Note: the PDK is modified. The flow below ran on ASAP7 with modified .lib files, in which the cells' delays, pin capacitances and power were randomly rescaled. The results are therefore not those of the original ASAP7. The other PDK files (.lef, .gds, wire RC) are unchanged.

File: src/rtl/dizy_state_loader.sv
// Assembles a DIZY permutation state from a stream of 5-bit chunks and presents it
// as one parallel word, with a one-state skid buffer behind the output register.
`ifndef PERM_SIZE
`define PERM_SIZE 30
`endif

module dizy_state_loader #(
    parameter int PERM_SIZE = `PERM_SIZE,
    parameter int CHUNK_W   = 5
) (
    input  logic                 clk,
    input  logic                 rst_n,
    input  logic                 s_valid,
    output logic                 s_ready,
    input  logic [CHUNK_W-1:0]   s_data,
    input  logic                 s_last,
    output logic                 m_valid,
    input  logic                 m_ready,
    output logic [PERM_SIZE-1:0] m_data,
    output logic                 err_frame,
    input  logic                 clr_err
);

    localparam int NUM_CHUNKS = PERM_SIZE / CHUNK_W;
    localparam int IDX_W      = $clog2(NUM_CHUNKS);
    localparam logic [IDX_W-1:0] LAST_IDX = IDX_W'(NUM_CHUNKS - 1);

    logic [IDX_W-1:0]     idx;
    logic [PERM_SIZE-1:0] asm_q;
    logic [PERM_SIZE-1:0] asm_ins;
    logic                 asm_full;
    logic                 accept;
    logic                 at_last;
    logic                 out_free;
    logic                 frame_done;
    logic                 frame_err;
    logic                 skid_xfer;

    // s_ready depends only on the skid flag, never on m_ready.
    assign s_ready    = !asm_full;
    assign accept     = s_valid && s_ready;
    assign at_last    = (idx == LAST_IDX);
    assign out_free   = !m_valid || m_ready;
    assign frame_done = accept && at_last && s_last;
    assign frame_err  = accept && (at_last != s_last);
    assign skid_xfer  = asm_full && out_free;

    // NOTE: give every always_comb output a default first so no path leaves it unassigned (latch).
    always_comb begin
        asm_ins = asm_q;
        asm_ins[PERM_SIZE-1-CHUNK_W*int'(idx) -: CHUNK_W] = s_data;
    end

    // Chunk counter and assembly/skid register. Final chunk never coincides with a skid
    // transfer because s_ready is low while the skid holds a state.
    // NOTE: the assembly register is reset like any other flop so an aborted frame leaves no residue.
    always_ff @(posedge clk or negedge rst_n) begin
        if (!rst_n) begin
            idx      <= '0;
            asm_q    <= '0;
            asm_full <= 1'b0;
        end else begin
            if (skid_xfer) begin
                asm_full <= 1'b0;
            end
            if (frame_err) begin
                idx   <= '0;
                asm_q <= '0;
            end else if (frame_done) begin
                idx <= '0;
                if (!out_free) begin
                    asm_q    <= asm_ins;
                    asm_full <= 1'b1;
                end
            end else if (accept) begin
                // NOTE: sequential state uses non-blocking assignments so every flop samples pre-edge values.
                asm_q <= asm_ins;
                idx   <= idx + 1'b1;
            end
        end
    end

    // Output register: a completed frame bypasses the skid when the output is free.
    always_ff @(posedge clk or negedge rst_n) begin
        if (!rst_n) begin
            m_valid <= 1'b0;
            m_data  <= '0;
        end else if (frame_done && out_free) begin
            m_valid <= 1'b1;
            m_data  <= asm_ins;
        end else if (skid_xfer) begin
            m_valid <= 1'b1;
            m_data  <= asm_q;
        end else if (m_ready) begin
            m_valid <= 1'b0;
        end
    end

    // Sticky framing error; a new error wins over a simultaneous clear.
    always_ff @(posedge clk or negedge rst_n) begin
        if (!rst_n) begin
            err_frame <= 1'b0;
        end else if (frame_err) begin
            err_frame <= 1'b1;
        end else if (clr_err) begin
            err_frame <= 1'b0;
        end
    end

endmodule
File: config.mk
export PLATFORM = asap7
export DESIGN_NAME = dizy_state_loader
export DESIGN_NICKNAME = d
export VERILOG_FILES = /design/src/rtl/dizy_state_loader.sv
export SDC_FILE = /design/constraint.sdc
export NUM_CORES = 1
export LEC_CHECK = 0
export BUFFER_PORTS_ARGS = -buffer_cell BUFx2_ASAP7_75t_R
export CORE_ASPECT_RATIO = 0.8
export CORE_UTILIZATION = 63
export CORNER = TC
export CTS_CLUSTER_SIZE = 30
export DETAILED_ROUTE_END_ITERATION = 16
export PLACE_DENSITY = 0.86
export SKIP_LAST_GASP = 1
export SYNTH_ARGS = -nofsm -noshare
export SYNTH_HDL_FRONTEND = slang
export SYNTH_SLANG_ARGS = --single-unit
export TC_NLDM_LIB_FILES = /design/modified/asap7sc7p5t_AO_RVT_TT_nldm_211120.lib /design/modified/asap7sc7p5t_INVBUF_RVT_TT_nldm_220122.lib /design/modified/asap7sc7p5t_OA_RVT_TT_nldm_211120.lib /design/modified/asap7sc7p5t_SIMPLE_RVT_TT_nldm_211120.lib /design/modified/asap7sc7p5t_SEQ_RVT_TT_nldm_220123.lib
File: constraint.sdc
# times in ps, capacitances in fF
create_clock -name clk -period 580 [get_ports clk]
set_clock_uncertainty 15 [all_clocks]
set_input_delay 174 -clock clk [delete_from_list [all_inputs] [get_ports clk]]
set_output_delay 174 -clock clk [all_outputs]
set_load 2 [all_outputs]
File: asap7_excerpts/config.mk
# From asap7/config.mk (excerpt)
# The design's config.mk overrides what is set with ?=.
export DONT_USE_CELLS          = *x1p*_ASAP7* *xp*_ASAP7*
export DONT_USE_CELLS          += SDF* ICG*
export MIN_ROUTING_LAYER       ?= M2
export MIN_CLK_ROUTING_LAYER   ?= M4
export MAX_ROUTING_LAYER       ?= M7
File: asap7_excerpts/tech.lef
# From asap7/lef/asap7_tech_1x_201209.lef (excerpt)
LAYER M1
  TYPE ROUTING ;
  DIRECTION VERTICAL ;
  PITCH 0.036 ;
  WIDTH 0.018 ;
END M1
LAYER M2
  TYPE ROUTING ;
  DIRECTION HORIZONTAL ;
  WIDTH 0.018 ;
  PITCH 0.045 0.036 ;
END M2
LAYER M3
  TYPE ROUTING ;
  DIRECTION VERTICAL ;
  PITCH 0.036 ;
  WIDTH 0.018 ;
END M3
LAYER M4
  TYPE ROUTING ;
  DIRECTION HORIZONTAL ;
  PITCH 0.048 ;
  WIDTH 0.024 ;
END M4
LAYER M5
  TYPE ROUTING ;
  DIRECTION VERTICAL ;
  PITCH 0.048 ;
  WIDTH 0.024 ;
END M5
LAYER M6
  TYPE ROUTING ;
  DIRECTION HORIZONTAL ;
  PITCH 0.064 ;
  WIDTH 0.032 ;
END M6
LAYER M7
  TYPE ROUTING ;
  DIRECTION VERTICAL ;
  PITCH 0.064 ;
  WIDTH 0.032 ;
  TYPE ROUTING ;
  DIRECTION VERTICAL ;
END M7
# From asap7/lef/asap7sc7p5t_28_R_1x_220121a.lef (excerpt)
SITE asap7sc7p5t
  CLASS CORE ;
  SIZE 0.054 BY 0.270 ;
END asap7sc7p5t
File: asap7_excerpts/setRC.tcl
# From asap7/setRC.tcl (excerpt)
# kohm/um and fF/um, for estimates until the routed wires are extracted.
set_layer_rc -layer M2 -resistance 4.62311E-02 -capacitance 1.84542E-01
set_layer_rc -layer M3 -resistance 3.63251E-02 -capacitance 1.53955E-01
set_layer_rc -layer M4 -resistance 2.03083E-02 -capacitance 1.89434E-01
set_layer_rc -layer M5 -resistance 1.93005E-02 -capacitance 1.71593E-01
set_layer_rc -layer M6 -resistance 1.18619E-02 -capacitance 1.76146E-01
set_layer_rc -layer M7 -resistance 1.25311E-02 -capacitance 1.47030E-01
set_wire_rc -signal -resistance 3.23151E-02 -capacitance 1.73323E-01
set_wire_rc -clock -resistance 5.13971E-02 -capacitance 1.44549E-01
File: asap7_excerpts/modified/cells.lib
/* modified .lib: these are not the original PDK's values */
/* Excerpt of the modified library that the flow read. Cells: for some kinds of gate, the type with
   the most instances after synthesis (run 1). Some cells of the worst setup path after synthesis
   (run 1) are included. Delay tables are given for some arcs of that path, cut to the rows and
   columns near its slews and loads. Of an arc's conditions, only those that set its delay on the
   path are kept. Further tables are examples, with their first few index points only. All files
   have the units and conditions of the first. Everything else is left out. */
/* /design/modified/asap7sc7p5t_AO_RVT_TT_nldm_211120.lib (modified) */
library (asap7sc7p5t_AO_RVT_TT_nldm_211120) {
  delay_model : table_lookup;
  capacitive_load_unit (1,ff);
  leakage_power_unit : "1pW";
  time_unit : "1ps";
  voltage_unit : "1V";
  nom_voltage : 0.7;
  lu_table_template (delay_template_7x7_x1) {
    variable_1 : input_net_transition;
    variable_2 : total_output_net_capacitance;
  }
  cell (AO32x1_ASAP7_75t_R) {
    area : 0.11664;
    leakage_power () {
      value : 153.443;
    }
    pin (Y) {
      direction : output;
      function : "(A1 * A2 * A3) + (B1 * B2)";
      max_capacitance : 46.08;
      timing () {
        related_pin : "A2";
        timing_sense : positive_unate;
        timing_type : combinational;
        when : "(A1 * A3 * B1 * !B2)";
        cell_fall (delay_template_7x7_x1) {
          index_1 ("5, 10");
          index_2 ("0.72, 1.44, 2.88");
          values ( \
            "18.1416, 20.3575, 24.0605", \
            "19.0222, 21.2372, 24.9483" \
          );
        }
      }
    }
    pin (A1) {
      direction : input;
      capacitance : 0.361727;
    }
    pin (A2) {
      direction : input;
      capacitance : 0.300148;
    }
    pin (A3) {
      direction : input;
      capacitance : 0.335035;
    }
    pin (B1) {
      direction : input;
      capacitance : 0.318997;
    }
    pin (B2) {
      direction : input;
      capacitance : 0.288816;
    }
  }
}
/* /design/modified/asap7sc7p5t_INVBUF_RVT_TT_nldm_220122.lib (modified) */
library (asap7sc7p5t_INVBUF_RVT_TT_nldm_211120) {
  lu_table_template (delay_template_7x7_x1) {
    variable_1 : input_net_transition;
    variable_2 : total_output_net_capacitance;
  }
  cell (BUFx2_ASAP7_75t_R) {
    area : 0.0729;
    leakage_power () {
      value : 200.546;
    }
    pin (Y) {
      direction : output;
      function : "A";
      max_capacitance : 92.16;
    }
    pin (A) {
      direction : input;
      capacitance : 0.427423;
    }
  }
  cell (BUFx6f_ASAP7_75t_R) {
    area : 0.1458;
    pin (Y) {
      direction : output;
      function : "A";
      max_capacitance : 184.32;
      timing () {
        related_pin : "A";
        timing_sense : positive_unate;
        timing_type : combinational;
        cell_rise (delay_template_7x7_x1) {
          index_1 ("5, 10");
          index_2 ("2.88, 5.76");
          values ( \
            "17.186, 20.0192", \
            "19.2113, 22.0386" \
          );
        }
      }
    }
    pin (A) {
      direction : input;
      capacitance : 0.962296;
    }
  }
  cell (INVx1_ASAP7_75t_R) {
    area : 0.04374;
    leakage_power () {
      value : 68.5528;
    }
    pin (Y) {
      direction : output;
      function : "!A";
      max_capacitance : 46.08;
      timing () {
        related_pin : "A";
        timing_sense : negative_unate;
        timing_type : combinational;
        cell_rise (delay_template_7x7_x1) {
          index_1 ("5, 10, 20");
          index_2 ("0.72, 1.44, 2.88");
          values ( \
            "4.48965, 6.39681, 10.1241", \
            "5.65458, 7.55034, 11.2534", \
            "7.53558, 9.92459, 13.757" \
          );
        }
      }
    }
    pin (A) {
      direction : input;
      capacitance : 0.483544;
    }
  }
}
/* /design/modified/asap7sc7p5t_OA_RVT_TT_nldm_211120.lib (modified) */
library (asap7sc7p5t_OA_RVT_TT_nldm_211120) {
  lu_table_template (delay_template_7x7_x1) {
    variable_1 : input_net_transition;
    variable_2 : total_output_net_capacitance;
  }
  power_lut_template (power_template_7x7_x1) {
    variable_1 : input_transition_time;
    variable_2 : total_output_net_capacitance;
  }
  cell (OA21x2_ASAP7_75t_R) {
    area : 0.10206;
    leakage_power () {
      value : 179.6;
    }
    pin (Y) {
      direction : output;
      function : "(A1 * B) + (A2 * B)";
      max_capacitance : 92.16;
      timing () {
        related_pin : "A2";
        timing_sense : positive_unate;
        timing_type : combinational;
        cell_fall (delay_template_7x7_x1) {
          index_1 ("10, 20");
          index_2 ("1.44, 2.88");
          values ( \
            "25.3639, 28.8631", \
            "28.546, 32.0439" \
          );
        }
      }
      internal_power () {
        related_pin : "B";
        when : "(!A1 * A2)";
        rise_power (power_template_7x7_x1) {
          index_1 ("5, 10, 20");
          index_2 ("1.44, 2.88");
          values ( \
            "0.255732, 0.26809", \
            "0.25028, 0.262265", \
            "0.244119, 0.249667" \
          );
        }
      }
    }
    pin (A1) {
      direction : input;
      capacitance : 0.538043;
    }
    pin (A2) {
      direction : input;
      capacitance : 0.567344;
    }
    pin (B) {
      direction : input;
      capacitance : 0.555474;
    }
  }
}
/* /design/modified/asap7sc7p5t_SIMPLE_RVT_TT_nldm_211120.lib (modified) */
library (asap7sc7p5t_SIMPLE_RVT_TT_nldm_211120) {
  lu_table_template (delay_template_7x7_x1) {
    variable_1 : input_net_transition;
    variable_2 : total_output_net_capacitance;
  }
  power_lut_template (power_template_7x7_x1) {
    variable_1 : input_transition_time;
    variable_2 : total_output_net_capacitance;
  }
  cell (AND2x4_ASAP7_75t_R) {
    area : 0.1458;
    pin (Y) {
      direction : output;
      function : "(A * B)";
      max_capacitance : 184.32;
      timing () {
        related_pin : "B";
        timing_sense : positive_unate;
        timing_type : combinational;
        cell_fall (delay_template_7x7_x1) {
          index_1 ("10, 20");
          index_2 ("2.88, 5.76");
          values ( \
            "14.7653, 17.0337", \
            "17.4531, 19.7166" \
          );
        }
      }
    }
    pin (A) {
      direction : input;
      capacitance : 1.04328;
    }
    pin (B) {
      direction : input;
      capacitance : 1.00615;
    }
  }
  cell (AND3x1_ASAP7_75t_R) {
    area : 0.08748;
    leakage_power () {
      value : 116.882;
    }
    pin (Y) {
      direction : output;
      function : "(A * B * C)";
      max_capacitance : 46.08;
    }
    pin (A) {
      direction : input;
      capacitance : 0.60155;
    }
    pin (B) {
      direction : input;
      capacitance : 0.564075;
    }
    pin (C) {
      direction : input;
      capacitance : 0.563336;
    }
  }
  cell (NAND2x1_ASAP7_75t_R) {
    area : 0.08748;
    leakage_power () {
      value : 117.694;
    }
    pin (Y) {
      direction : output;
      function : "(!A) + (!B)";
      max_capacitance : 46.08;
      internal_power () {
        related_pin : "B";
        rise_power (power_template_7x7_x1) {
          index_1 ("5, 10, 20");
          index_2 ("0.72, 1.44");
          values ( \
            "0.211346, 0.219753", \
            "0.203031, 0.209618", \
            "0.194806, 0.199818" \
          );
        }
      }
    }
    pin (A) {
      direction : input;
      capacitance : 0.841656;
    }
    pin (B) {
      direction : input;
      capacitance : 0.841781;
    }
  }
  cell (NAND3x1_ASAP7_75t_R) {
    area : 0.16038;
    pin (Y) {
      direction : output;
      function : "(!A) + (!B) + (!C)";
      max_capacitance : 46.08;
      timing () {
        related_pin : "B";
        timing_sense : negative_unate;
        timing_type : combinational;
        cell_fall (delay_template_7x7_x1) {
          index_1 ("10, 20");
          index_2 ("0.72, 1.44");
          values ( \
            "7.4491, 9.02789", \
            "8.88455, 10.7113" \
          );
        }
      }
    }
    pin (A) {
      direction : input;
      capacitance : 1.09954;
    }
    pin (B) {
      direction : input;
      capacitance : 1.07128;
    }
    pin (C) {
      direction : input;
      capacitance : 1.0268;
    }
  }
  cell (NOR2x1_ASAP7_75t_R) {
    area : 0.08748;
    leakage_power () {
      value : 127.197;
    }
    pin (Y) {
      direction : output;
      function : "(!A * !B)";
      max_capacitance : 46.08;
      timing () {
        related_pin : "A";
        timing_sense : negative_unate;
        timing_type : combinational;
        cell_rise (delay_template_7x7_x1) {
          index_1 ("5, 10, 20");
          index_2 ("0.72, 1.44");
          values ( \
            "6.07748, 7.91469", \
            "7.06208, 8.91379", \
            "8.62534, 10.6858" \
          );
        }
      }
    }
    pin (A) {
      direction : input;
      capacitance : 0.89121;
    }
    pin (B) {
      direction : input;
      capacitance : 0.90529;
    }
  }
  cell (OR4x1_ASAP7_75t_R) {
    area : 0.10206;
    leakage_power () {
      value : 75.5029;
    }
    pin (Y) {
      direction : output;
      function : "(A) + (B) + (C) + (D)";
      max_capacitance : 46.08;
      timing () {
        related_pin : "D";
        timing_sense : positive_unate;
        timing_type : combinational;
        cell_fall (delay_template_7x7_x1) {
          index_1 ("5, 10, 20");
          index_2 ("0.72, 1.44");
          values ( \
            "22.7379, 25.2618", \
            "23.3645, 25.8805", \
            "24.5204, 27.0494" \
          );
        }
      }
    }
    pin (A) {
      direction : input;
      capacitance : 0.417322;
    }
    pin (B) {
      direction : input;
      capacitance : 0.386298;
    }
    pin (C) {
      direction : input;
      capacitance : 0.383444;
    }
    pin (D) {
      direction : input;
      capacitance : 0.397062;
    }
  }
  cell (TIEHIx1_ASAP7_75t_R) {
    area : 0.04374;
    leakage_power () {
      value : 1.14865;
    }
    pin (H) {
      direction : output;
      function : "1";
    }
  }
}
/* /design/modified/asap7sc7p5t_SEQ_RVT_TT_nldm_220123.lib (modified) */
library (asap7sc7p5t_SEQ_RVT_TT_nldm_220123) {
  lu_table_template (delay_template_7x7) {
    variable_1 : input_net_transition;
    variable_2 : total_output_net_capacitance;
  }
  power_lut_template (passive_power_template_7x1) {
    variable_1 : input_transition_time;
  }
  cell (DFFASRHQNx1_ASAP7_75t_R) {
    area : 0.37908;
    leakage_power () {
      value : 268.356;
    }
    pin (QN) {
      direction : output;
      function : "IQN";
      max_capacitance : 46.08;
      timing () {
        related_pin : "CLK";
        timing_sense : non_unate;
        timing_type : rising_edge;
        cell_rise (delay_template_7x7) {
          index_1 ("5, 10");
          index_2 ("0.72, 1.44, 2.88");
          values ( \
            "38.9774, 42.9192, 49.4012", \
            "40.2881, 44.2287, 50.7151" \
          );
        }
      }
    }
    pin (CLK) {
      direction : input;
      capacitance : 0.388835;
      internal_power () {
        when : "(!D * !RESETN * !SETN * !QN)";
        rise_power (passive_power_template_7x1) {
          index_1 ("5, 10");
          values ( \
            "0.269684, 0.266749" \
          );
        }
      }
    }
    pin (D) {
      direction : input;
      capacitance : 0.47181;
    }
    pin (RESETN) {
      direction : input;
      capacitance : 0.621424;
    }
    pin (SETN) {
      direction : input;
      capacitance : 0.906738;
    }
    ff (IQN,IQNN) {
      clear : "!SETN";
      clocked_on : "CLK";
      next_state : "!D";
      preset : "!RESETN";
    }
  }
}
(results with the modified .lib)
# Cells and area after synthesis (run 1), for the excerpt's cell types

Cells by type:

| cell             | number | area (sq um) |
|---|---|---|
| DFFASRHQNx1      | 66     | 25.019 |
| INVx1            | 58     | 2.537 |
| NAND2x1          | 39     | 3.412 |
| OA21x2           | 38     | 3.878 |
| BUFx2            | 23     | 1.677 |
| AO32x1           | 19     | 2.216 |
| AND3x1           | 15     | 1.312 |
| BUFx6f           | 14     | 2.041 |
| OR4x1            | 4      | 0.408 |
| NOR2x1           | 4      | 0.350 |
| NAND3x1          | 1      | 0.160 |
| AND2x4           | 1      | 0.146 |
| TIEHIx1          | 1      | 0.044 |
| other types (15) | 65     | 7.028 |
| all cells        | 348    | 50.228 |

# Cell delays on the worst setup path before layout (run 1)

Ideal clock, no wire load.

Path type: input-to-reg
Input arrival: 174.0 ps

Arcs:

| cell    | timing arc | edges      | slew at the input (ps) | load capacitance (fF) | cell delay (ps) |
|---|---|---|---|---|---|
| BUFx6f  | A->Y       | rise->rise | 0.0                    | 4.46                  | 16.7 |
| NAND3x1 | B->Y       | rise->fall | 12.7                   | 0.96                  | 8.4 |
| OR4x1   | D->Y       | fall->fall | 10.6                   | 0.96                  | 24.3 |
| BUFx6f  | A->Y       | fall->fall | 9.8                    | 6.10                  | 23.5 |
| OA21x2  | A2->Y      | fall->fall | 13.6                   | 0.96                  | 25.3 |
| BUFx6f  | A->Y       | fall->fall | 10.0                   | 6.43                  | 23.8 |
| AND2x4  | B->Y       | fall->fall | 14.0                   | 3.53                  | 16.4 |
| BUFx12f | A->Y       | fall->fall | 8.0                    | 3.28                  | 19.2 |
| AO32x1  | A2->Y      | fall->fall | 8.1                    | 0.96                  | 19.4 |
| BUFx6f  | A->Y       | fall->fall | 8.8                    | 0.47                  | 18.0 |

Arrival time: 369.0 ps
Required time: 559.2 ps
Slack: 190.2 ps

(results with the modified .lib)
==> impl_metrics.py, run 1 <==
metrics = {
    "global_routing": {
        "grt_max_degree": 67,
        "grt_pass1_vias": 2935,
        "grt_pass1_wl_um": 1390,
        "grt_usage": 0.0896,
        "gr-total-overflow": 0,
    },
    "logic_synthesis": {
        "async_flop_share": 1.00,
        "synth-xor-area-share": 0,
        "yosys.area_share.simple": 0.152,
        "synth_compound_area_frac": 0.216,
        "synth_comb_area_leader": "compound AO/OA/AOI/OAI gates",
        "syn_inst": 348,
        "synth_area_um2": 50.2,
        "synthFlopType": "DFFASRHQNx1",
        "ys_seq_elements": 66,
        "yosys_warnings": 1,
        "seq_area_frac_synth": 0.498,
        "synthTopCellsByArea": "DFFASRHQNx1, OA21x2, NAND2x1, INVx1, AO32x1",
        "syn_avg_cell_area_um2": 0.144,
        "synthAdderAreaFrac": 0,
        "synth_top_area_frac": 0.498,
        "synth_largest_area_cell": "DFFASRHQNx1",
        "yosysUniqueCellTypes": 28,
    },
    "power": {
        "power_density_mw_per_mm2": 7900,
        "p_comb_frac": 0.363,
        "clockPowerShare": 0.214,
        "vdd_drop_max_uv": 2810,
        "swShare": 0.292,
        "p_int_mw": 0.312,
        "p_leak_nw": 42.1,
        "p_sw_mw": 0.129,
        "power_frac_seq": 0.424,
    },
    "timing": {
        "rsz0062_at_grt": "false",
        "setup_ws_ps": 200,
        "hold_ws_ps": 22.5,
        "worst_slew_pin_slew_ps": 203,
        "fin_tns_setup_ps": 0,
        "setup_viol": 0,
        "finalCriticalPeriod_ps": 380,
        "hold_violations": 0,
        "maxSlewHeadroom": 0.366,
        "finalCritPeriodShare": 0.656,
        "fmax_ghz": 2.63,
        "maxSlewViolCount": 0,
    },
    "worst_setup_path": {
        "worst_r2r_startpoint": "idx[1]$_DFFE_PN0P_",
        "crit_family": "flip-flops",
        "worst-path-stages": 1,
        "critPathRequiredTime_ps": 391,
        "cp_max_fo": 11,
        "setup.worst_path.class": "flop to primary output",
        "max_stage_delay_ps": 78,
        "reg2reg_depth": 5,
        "slowest_stage": "DFFASRHQNx1",
        "crit_start": "asm_full$_DFF_PN0_",
        "crit_chain": "BUFx2",
        "worstReg2RegEnd": "m_data[17]$_DFFE_PN0P_",
        "crit_end": "s_ready",
        "cp-end-kind": "primary output",
        "worstPathArrival_ps": 191,
        "cp_num_buf_inv": 1,
        "r2r_setup_slack_ps": 249,
        "worstSetupStartpointType": "flop",
    },
    "run_status": {
        "outcome": "finished, final reports clean",
    },
    "hold_path": {
        "hp-class": "flop to flop",
    },
    "layout": {
        "final_cell_mix": "DFFASRHQNx1, TIEHIx1, INVx1, BUFx2, NAND2x1",
        "final_util": 0.717,
        "syn_to_final_growth_pct": 11.0,
        "diodes": 0,
        "final_layout_size_suffix_gt1_frac": 0.272,
        "final_cell_area_um2": 55.8,
        "layout.nets": 440,
    },
    "clock_tree": {
        "holdBufCountCts": 0,
        "htreeDepth": 3,
        "cts_buffers": 9,
        "cts_sinks": 66,
        "cts_tree": "built",
        "ctsResizeCount": 0,
        "post_cts.repair.setup_buffers": 0,
        "clock_path_buffers": 2,
        "root_buffer": "BUFx2",
        "clk_pin_slew_ps": 35,
        "insertion_delay_ps": 70,
    },
    "floorplan": {
        "fp-row-count": 29,
        "start_util": 0.646,
        "io_pins": 44,
        "die_h_um": 9.99,
        "die_width_um": 12.0,
        "core-area_um2": 77.8,
        "dieArea_um2": 120,
    },
    "place": {
        "post-dp-hpwl_um": 607,
        "dp_worst_setup_slack_ps": 149,
        "place_area_um2": 54.0,
        "finalWeightedCongestion": 0.558,
        "port_buffers": 43,
    },
    "route": {
        "drt_iter0_markers": 93,
        "drc": 0,
        "vias": 3328,
        "ant_nets": 0,
        "vias_per_cell": 6.76,
        "routedWlPerCell_um": 1.74,
        "finalWirelength_um": 855,
        "drtPass1Iterations": 4,
    },
    "flow_run": {
        "maxCapViolations": 0,
    },
}
[final cells by class]
type | count | area, um^2
flip-flops and latches | 66 | 25.0
fillers | 402 | 22.0
multi-input cells | 183 | 18.5
repair buffers | 45 | 3.37
tie cells | 66 | 2.89
inverters | 58 | 2.54
well taps | 58 | 1.69
clock buffers | 14 | 1.65
clock inverters | 2 | 0.146
[synth_stat cells, types with 4 or more instances]
library cell and number:
AND2x2 10, AND3x1 15, AO21x1 14, AO32x1 19, AOI21x1 6, BUFx2 23
BUFx6f 14, DFFASRHQNx1 66, INVx1 58, NAND2x1 39, NOR2x1 4, OA211x2 7
OA21x2 38, OAI21x1 5, OR3x1 4, OR4x1 4
[per-stage QoR]
stage | std cells | total power, mW
floorplan | 413 | 0.320
global placement | 476 | 0.349
detailed placement | 476 | 0.351
CTS | 492 | 0.443
global route | 492 | 0.456
finish | 492 | 0.441
[how the worst min path moves through the flow]
stage | startpoint | to | slack [ps] | depth (start not counted)
6_report | m_data[2]$_DFFE_PN0P_ | m_data[2]$_DFFE_PN0P_ | 22 | 1
5_1_grt | m_data[3]$_DFFE_PN0P_ | m_data[3]$_DFFE_PN0P_ | 25 | 1
4_1_cts | m_data[2]$_DFFE_PN0P_ | m_data[2]$_DFFE_PN0P_ | 23 | 1
3_5_place_dp | m_data[2]$_DFFE_PN0P_ | m_data[2]$_DFFE_PN0P_ | 24 | 1
3_3_place_gp | m_data[2]$_DFFE_PN0P_ | m_data[2]$_DFFE_PN0P_ | 24 | 1
2_1_floorplan | m_data[2]$_DFFE_PN0P_ | m_data[2]$_DFFE_PN0P_ | 23 | 1
[worst reg2reg max path: stages (launching register included)]
cell and delay, ps:
DFFASRHQNx1 79, INVx1 31, OR4x1 43, AOI21x1 54
BUFx6f 59, OA21x2 35
[routing by layer]
layer	wire length (um)	share of wire	GRT usage	vias up
M5	31	0.036	0.0257	0
M3	404	0.47	0.166	258
M1	-	-	-	1240
M7	0	0	0	-
M6	0	0	0	0
M4	111	0.13	0.0350	32
M2	308	0.36	0.215	1798
[sequential cells by signal (all words and copies together), names as in the netlist]
name,cells
m_data,30
asm_q,30
err_frame,1
asm_full,1
m_valid,1
idx,3
[logic make-up (layout without fill, tap and decap cells)]
family | after synthesis | count (layout)
AOI/OAI and AO/OA | 99 | 99
buffers and inverters | 98 | 119
DFF | 66 | 66
other | 1 | 66
and+or+nand+nor | 84 | 84
[power by group through the flow]
stage / Sequential (mW) / Combinational, mW / Clock [mW]
floorplan: 0.186 / 0.134 / 0
global route: 0.189 / 0.168 / 0.0991
global placement: 0.190 / 0.159 / 0
CTS: 0.187 / 0.161 / 0.0946
detailed placement: 0.191 / 0.160 / 0
finish: 0.187 / 0.160 / 0.0941
(Power assumes the default switching activity.)
==> inputs of run 2 (changes only) <==
--- a/config.mk
+++ b/config.mk
@@ -5,13 +5,14 @@
 export SDC_FILE = /design/constraint.sdc
 export NUM_CORES = 1
 export LEC_CHECK = 0
+export ABC_AREA = 1
 export BUFFER_PORTS_ARGS = -buffer_cell BUFx2_ASAP7_75t_R
 export CORE_ASPECT_RATIO = 0.8
-export CORE_UTILIZATION = 63
+export CORE_UTILIZATION = 54
 export CORNER = TC
 export CTS_CLUSTER_SIZE = 30
 export DETAILED_ROUTE_END_ITERATION = 16
-export PLACE_DENSITY = 0.86
+export PLACE_DENSITY = 0.79
 export SKIP_LAST_GASP = 1
 export SYNTH_ARGS = -nofsm -noshare
 export SYNTH_HDL_FRONTEND = slang
==> constraint.sdc (replaced) <==
# times in ps, capacitances in fF
create_clock -name clk -period 330 [get_ports clk]
set_clock_uncertainty 15 [all_clocks]
set_input_delay 99 -clock clk [delete_from_list [all_inputs] [get_ports clk]]
set_output_delay 99 -clock clk [all_outputs]
set_load 2 [all_outputs]
(results with the modified .lib)
==> run 2 against run 1 <==
Against the previous run: sequential power is 66% higher; highest routed layer unchanged; global-route usage is 0.60 points lower; worst hold slack better by 1.4 ps; critical path depth stayed put.
==> impl_metrics.py, run 2 <==
metrics = {
    "run_status": {
        "outcome": "finished, final reports clean",
    },
    "global_routing": {
        "grt_pass1_wl_um": 1590,
        "grt_pass1_vias": 3434,
        "grt_max_degree": 29,
        "grt_usage": 0.0836,
        "gr-total-overflow": 0,
    },
    "route": {
        "m3_wirelength_um": 458,
        "dr_wl_m4_um": 81,
        "routed.top_layer": "M5",
        "ant_nets": 0,
        "routedWlPerCell_um": 1.60,
        "drtPass1Iterations": 2,
        "wl_m2_um": 383,
        "finalWirelength_um": 949,
        "drc": 0,
        "drt_iter0_markers": 109,
        "vias": 3579,
        "vias_per_cell": 6.04,
    },
    "logic_synthesis": {
        "async_flop_share": 1.00,
        "synth_area_um2": 55.9,
        "synthTopCellsByCount": "INVx1, NOR2x1, DFFASRHQNx1",
        "synth_top_area_frac": 0.447,
        "synthTopCellsByArea": "DFFASRHQNx1, NOR2x1, INVx1, AOI21x1, AO21x1",
        "synthMostInstantiatedCell": "INVx1",
        "syn_inst": 432,
        "seq_area_frac_synth": 0.447,
        "yosys_warnings": 1,
        "syn_avg_cell_area_um2": 0.129,
        "ys_seq_elements": 66,
        "synth_largest_area_cell": "DFFASRHQNx1",
        "synthFlopType": "DFFASRHQNx1",
        "yosysUniqueCellTypes": 25,
    },
    "hold_path": {
        "whs_endpoint": "m_data[4]$_DFFE_PN0P_",
        "holdPathStages": 1,
        "hp-start": "m_data[4]$_DFFE_PN0P_",
        "hp-class": "flop to flop",
    },
    "clock_tree": {
        "post_cts.repair.setup_buffers": 0,
        "clk_pin_slew_ps": 24,
        "cts_sinks": 66,
        "clock_path_buffers": 2,
        "holdBufCountCts": 0,
        "cts_buffers": 9,
        "cts_tree": "built",
        "insertion_delay_ps": 72,
        "root_buffer": "BUFx4",
        "htreeDepth": 3,
        "ctsResizeCount": 0,
    },
    "power": {
        "p_leak_nw": 51.6,
        "vdd_drop_max_uv": 3280,
        "p_comb_frac": 0.348,
        "clockPowerShare": 0.281,
        "power_frac_seq": 0.372,
        "p_int_mw": 0.571,
        "swShare": 0.316,
        "p_sw_mw": 0.264,
        "fin_total_pwr_mw": 0.835,
        "power_density_mw_per_mm2": 13100,
    },
    "worst_setup_path": {
        "reg2reg_depth": 8,
        "max_stage_delay_ps": 59,
        "r2r_setup_slack_ps": 65,
        "worstSetupStartpointType": "flop",
        "crit_family": "flip-flops",
        "worstReg2RegEnd": "m_data[20]$_DFFE_PN0P_",
        "setup.worst_path.class": "flop to primary output",
        "crit_chain": "BUFx2",
        "cp_num_buf_inv": 1,
        "slowest_stage": "DFFASRHQNx1",
        "cp-end-kind": "primary output",
        "cp_max_fo": 4,
        "worst_r2r_startpoint": "idx[2]$_DFFE_PN0P_",
        "critPathRequiredTime_ps": 216,
        "worstPathArrival_ps": 166,
    },
    "layout": {
        "final_layout_size_suffix_gt1_frac": 0.157,
        "final_util": 0.629,
        "top_regs": "asm_q (30), m_data (30), idx (3)",
        "final_common_cell": "INVx1",
        "multiInputGateArea_um2": 21.8,
        "final_cell_mix": "INVx1, NOR2x1, DFFASRHQNx1, TIEHIx1, BUFx2",
        "syn_to_final_growth_pct": 13.7,
        "layout.nets": 533,
        "final_cell_area_um2": 63.6,
        "regArea_um2": 25.0,
        "diodes": 0,
        "nFillCells": 542,
    },
    "timing": {
        "setup_ws_ps": 50.5,
        "fmax_ghz": 3.58,
        "maxSlewHeadroom": 0.621,
        "setup_viol": 0,
        "finalCritPeriodShare": 0.847,
        "fin_tns_setup_ps": 0,
        "hold_violations": 0,
        "rsz0062_at_grt": "false",
        "worst_slew_pin_slew_ps": 121,
        "maxSlewViolCount": 0,
        "finalCriticalPeriod_ps": 280,
    },
    "place": {
        "finalWeightedCongestion": 0.566,
        "place_area_um2": 60.8,
        "post-dp-hpwl_um": 733,
        "dp_worst_setup_slack_ps": 29.2,
        "port_buffers": 43,
    },
    "floorplan": {
        "die_width_um": 13.4,
        "fp-row-count": 33,
        "core-area_um2": 101,
        "die_h_um": 11.1,
        "io_pins": 44,
        "start_util": 0.553,
        "dieArea_um2": 148,
    },
    "flow_run": {
        "maxCapViolations": 0,
    },
}
-- run 2: cell type report --
cell class                      count  share of cell area
Sequential cell                    66               0.393
Inverter                          113              0.0802
Clock inverter                      4             0.00917
Clock buffer                       12              0.0351
Tap cell                           66              0.0303
Tie cell                           66              0.0454
Timing Repair Buffer               52              0.0644
Multi-Input combinational cell    214               0.342
-- run 2: how the worst max path moves through the flow --
stage,end,start,cells past startpoint
floorplan,m_data[10]$_DFFE_PN0P_,s_valid,9
global placement,m_data[1]$_DFFE_PN0P_,s_valid,9
detailed placement,m_data[1]$_DFFE_PN0P_,s_valid,9
CTS,s_ready,asm_full$_DFF_PN0_,1
global route,s_ready,asm_full$_DFF_PN0_,1
finish,s_ready,asm_full$_DFF_PN0_,1
-- run 2: kinds of logic (layout without fill, tap and decap cells) --
logic type,after synthesis,count (layout),synth area share
AOI/OAI and AO/OA,96,96,0.199
xor gates and xnor gates,1,1,0.00287
buffers and inverters,151,181,0.163
DFF,66,66,0.447
other,1,66,0.000782
and+or+nand+nor,117,117,0.187
-- run 2: metal layers --
layer	GRT usage	up-vias
M7	0	-
M2	0.193	1961
M1	-	1393
M4	0.0302	32
M3	0.166	193
M5	0.0205	0
M6	0	0
-- run 2: through the flow --
stage / cells / hold slack, ps
floorplan: 497 / 23.2
global placement: 577 / 24.6
detailed placement: 577 / 24.6
CTS: 593 / 24.0
global route: 593 / 25.3
finish: 593 / 23.8
-- run 2: power groups by stage --
stage / logic, mW / clock network [mW] / registers [mW]
floorplan: 0.275 / 0 / 0.309
global placement: 0.287 / 0 / 0.316
detailed placement: 0.291 / 0 / 0.317
CTS: 0.292 / 0.236 / 0.311
global route: 0.308 / 0.244 / 0.315
finish: 0.290 / 0.234 / 0.310
==> inputs of run 3 (changes only) <==
--- a/config.mk
+++ b/config.mk
@@ -5,14 +5,14 @@
 export SDC_FILE = /design/constraint.sdc
 export NUM_CORES = 1
 export LEC_CHECK = 0
-export ABC_AREA = 1
+export ABC_AREA = 0
 export BUFFER_PORTS_ARGS = -buffer_cell BUFx2_ASAP7_75t_R
 export CORE_ASPECT_RATIO = 0.8
-export CORE_UTILIZATION = 54
+export CORE_UTILIZATION = 53
 export CORNER = TC
 export CTS_CLUSTER_SIZE = 30
 export DETAILED_ROUTE_END_ITERATION = 16
-export PLACE_DENSITY = 0.79
+export PLACE_DENSITY = 0.78
 export SKIP_LAST_GASP = 1
 export SYNTH_ARGS = -nofsm -noshare
 export SYNTH_HDL_FRONTEND = slang
==> constraint.sdc (replaced) <==
# times in ps, capacitances in fF
create_clock -name clk -period 230 [get_ports clk]
set_clock_uncertainty 15 [all_clocks]
set_input_delay 69 -clock clk [delete_from_list [all_inputs] [get_ports clk]]
set_output_delay 69 -clock clk [all_outputs]
set_load 2 [all_outputs]
(results with the modified .lib)
==> run 3 against run 2 <==
Against the previous run: the flow now finishes with violations (setup timing); sequential power is 52% higher; register-to-register slack lost 83 ps; die area decreased by 7.1%; cell area increased by 3.4%; sequential share of layout area down 1.3 points; critical path depth grew 1; via count increased by 2.0%; clock power up 38%; combinational power grew 120%; count of clock-buffer cells in the layout is 2 higher; global-route usage is 0.11 points lower; critical endpoint unchanged; largest power group is now combinational cells; highest routed layer unchanged.
==> impl_metrics.py, run 3 (same netlist as run 1, synthesis figures left out) <==
metrics = {
    "floorplan": {
        "fp-row-count": 31,
        "die_width_um": 12.9,
        "core-area_um2": 90.8,
        "io_pins": 44,
        "dieArea_um2": 138,
        "start_util": 0.553,
        "die_h_um": 10.7,
    },
    "power": {
        "p_comb_frac": 0.444,
        "power_frac_seq": 0.330,
        "fin_total_pwr_mw": 1.43,
        "p_int_mw": 1.06,
        "p_sw_mw": 0.375,
        "vdd_drop_max_uv": 11300,
        "p_leak_nw": 68.1,
        "clockPowerShare": 0.227,
        "power_density_mw_per_mm2": 21800,
        "swShare": 0.262,
    },
    "layout": {
        "final_layout_size_suffix_gt1_frac": 0.401,
        "diodes": 0,
        "nFillCells": 440,
        "top_regs": "asm_q (30), m_data (30), idx (3)",
        "final_cell_mix": "DFFASRHQNx1, TIEHIx1, BUFx3, INVx1",
        "syn_to_final_growth_pct": 31.0,
        "layout.nets": 500,
        "final_cells": 556,
    },
    "route": {
        "routedWlPerCell_um": 1.77,
        "drc": 0,
        "drtPass1Iterations": 4,
        "drt_iter0_markers": 81,
        "ant_nets": 0,
        "vias": 3651,
        "finalWirelength_um": 986,
        "vias_per_cell": 6.57,
    },
    "clock_tree": {
        "htreeDepth": 3,
        "cts_tree": "built",
        "clock_path_buffers": 2,
        "cts_sinks": 66,
        "cts_buffers": 9,
        "root_buffer": "BUFx4",
        "clk_pin_slew_ps": 24,
        "insertion_delay_ps": 71,
    },
    "global_routing": {
        "gr-total-overflow": 0,
        "grt_usage": 0.0826,
        "grt_max_degree": 32,
        "grt_pass1_wl_um": 1460,
        "grt_pass1_vias": 3145,
    },
    "worst_setup_path": {
        "worstPathArrival_ps": 166,
        "critPathRequiredTime_ps": 146,
        "worstSetupStartpointType": "flop",
        "crit_top_cell": "BUFx6f",
        "crit_chain": "BUFx6f, BUFx6f",
        "cp-end-kind": "primary output",
        "cp_max_fo": 2,
        "setup.worst_path.class": "flop to primary output",
        "slowest_stage": "DFFASRHQNx1",
        "max_stage_delay_ps": 50,
    },
    "place": {
        "port_buffers": 43,
        "post-dp-hpwl_um": 656,
        "finalWeightedCongestion": 0.583,
        "dpl.cell_count": 499,
    },
    "flow_run": {
        "maxCapViolations": 0,
    },
    "run_status": {
        "outcome": "finished with violations",
        "violations": "setup timing",
    },
    "timing": {
        "finalCritPeriodShare": 1.09,
        "fmax_ghz": 4.00,
        "finalCriticalPeriod_ps": 250,
        "hold_violations": 0,
        "worst_slew_pin_slew_ps": 83.5,
        "maxSlewViolCount": 0,
        "maxSlewHeadroom": 0.739,
        "setup_viol": 43,
        "setup_ws_ps": -20.1,
        "rsz0062_at_grt": "true",
    },
    "hold_path": {
        "hp-class": "input pin to flop",
    },
}
==> run 3: critical path: cells and delay by family (launching register included) <==
family / cells / cell delay [ps]
buffers and inverters: 2 / 44
DFF: 1 / 50
==> run 3: area by class of cell <==
| type | count | area, um^2 | share of cell area |
|---|---|---|---|
| clock buffers | 14 | 2.32 | 0.0352 |
| clock inverters | 2 | 0.204 | 0.00310 |
| inverters | 58 | 2.78 | 0.0423 |
| multi-input cells | 186 | 19.1 | 0.291 |
| flip-flops and latches | 66 | 25.0 | 0.380 |
| well taps | 62 | 1.81 | 0.0275 |
| tie cells | 66 | 2.89 | 0.0439 |
| repair buffers | 102 | 11.6 | 0.177 |
==> run 3: power groups by stage <==
stage	sequential [mW]	combinational, mW	clock [mW]
detailed placement	0.475	0.420	0
global route	0.477	0.661	0.338
CTS	0.464	0.490	0.327
finish	0.472	0.636	0.324
global placement	0.473	0.418	0
floorplan	0.469	0.341	0
==> run 3: timing repair <==
action,in CTS,in global routing
setup buffers,8,25
hold buffers,2,0
endpoints found under the hold margin,5,0
gates cloned,0,6
resized for setup,43,56
endpoints found under the setup margin,33,74
pin swaps,0,3
==> run 3: final timing paths <==
| kind | startpoint | to | slack [ps] | depth (start not counted) |
|---|---|---|---|---|
| setup reg to reg | asm_full$_DFF_PN0_ | m_data[22]$_DFFE_PN0P_ | -19 | 6 |
| min in group asynchronous | rst_n | m_data[15]$_DFFE_PN0P_ | 17 | 2 |
| hold / removal | m_ready | asm_full$_DFF_PN0_ | 7 | 3 |
| max in group asynchronous | rst_n | idx[2]$_DFFE_PN0P_ | 110 | 3 |
| hold reg to reg | asm_q[1]$_DFFE_PN0P_ | asm_q[1]$_DFFE_PN0P_ | 32 | 2 |
| setup / recovery | asm_full$_DFF_PN0_ | s_ready | -20 | 2 |
==> run 3: per-layer routing <==
metal	wire length [um]	up-vias	global-route usage
M1	-	1364	-
M2	346	1981	0.188
M3	487	274	0.157
M4	124	32	0.0340
M5	28	0	0.0274
M6	0	0	0
M7	0	-	0
==> run 3: through the flow <==
| step | utilization | TNS, ps | worst slack [ps] | hold slack (ps) | instance area (um^2) |
|---|---|---|---|---|---|
| 4_1_cts | 0.667 | -51.7 | -19.3 | 5.56 | 60.6 |
| 6_report | 0.724 | -401 | -20.1 | 6.65 | 65.8 |
| 3_3_place_gp | 0.618 | -713 | -17.9 | 23.7 | 56.2 |
| 3_5_place_dp | 0.618 | -855 | -21.8 | 23.6 | 56.2 |
| 2_1_floorplan | - | -935 | -51.3 | 22.6 | 53.8 |
| 5_1_grt | 0.724 | -750 | -27.0 | 4.47 | 65.8 |
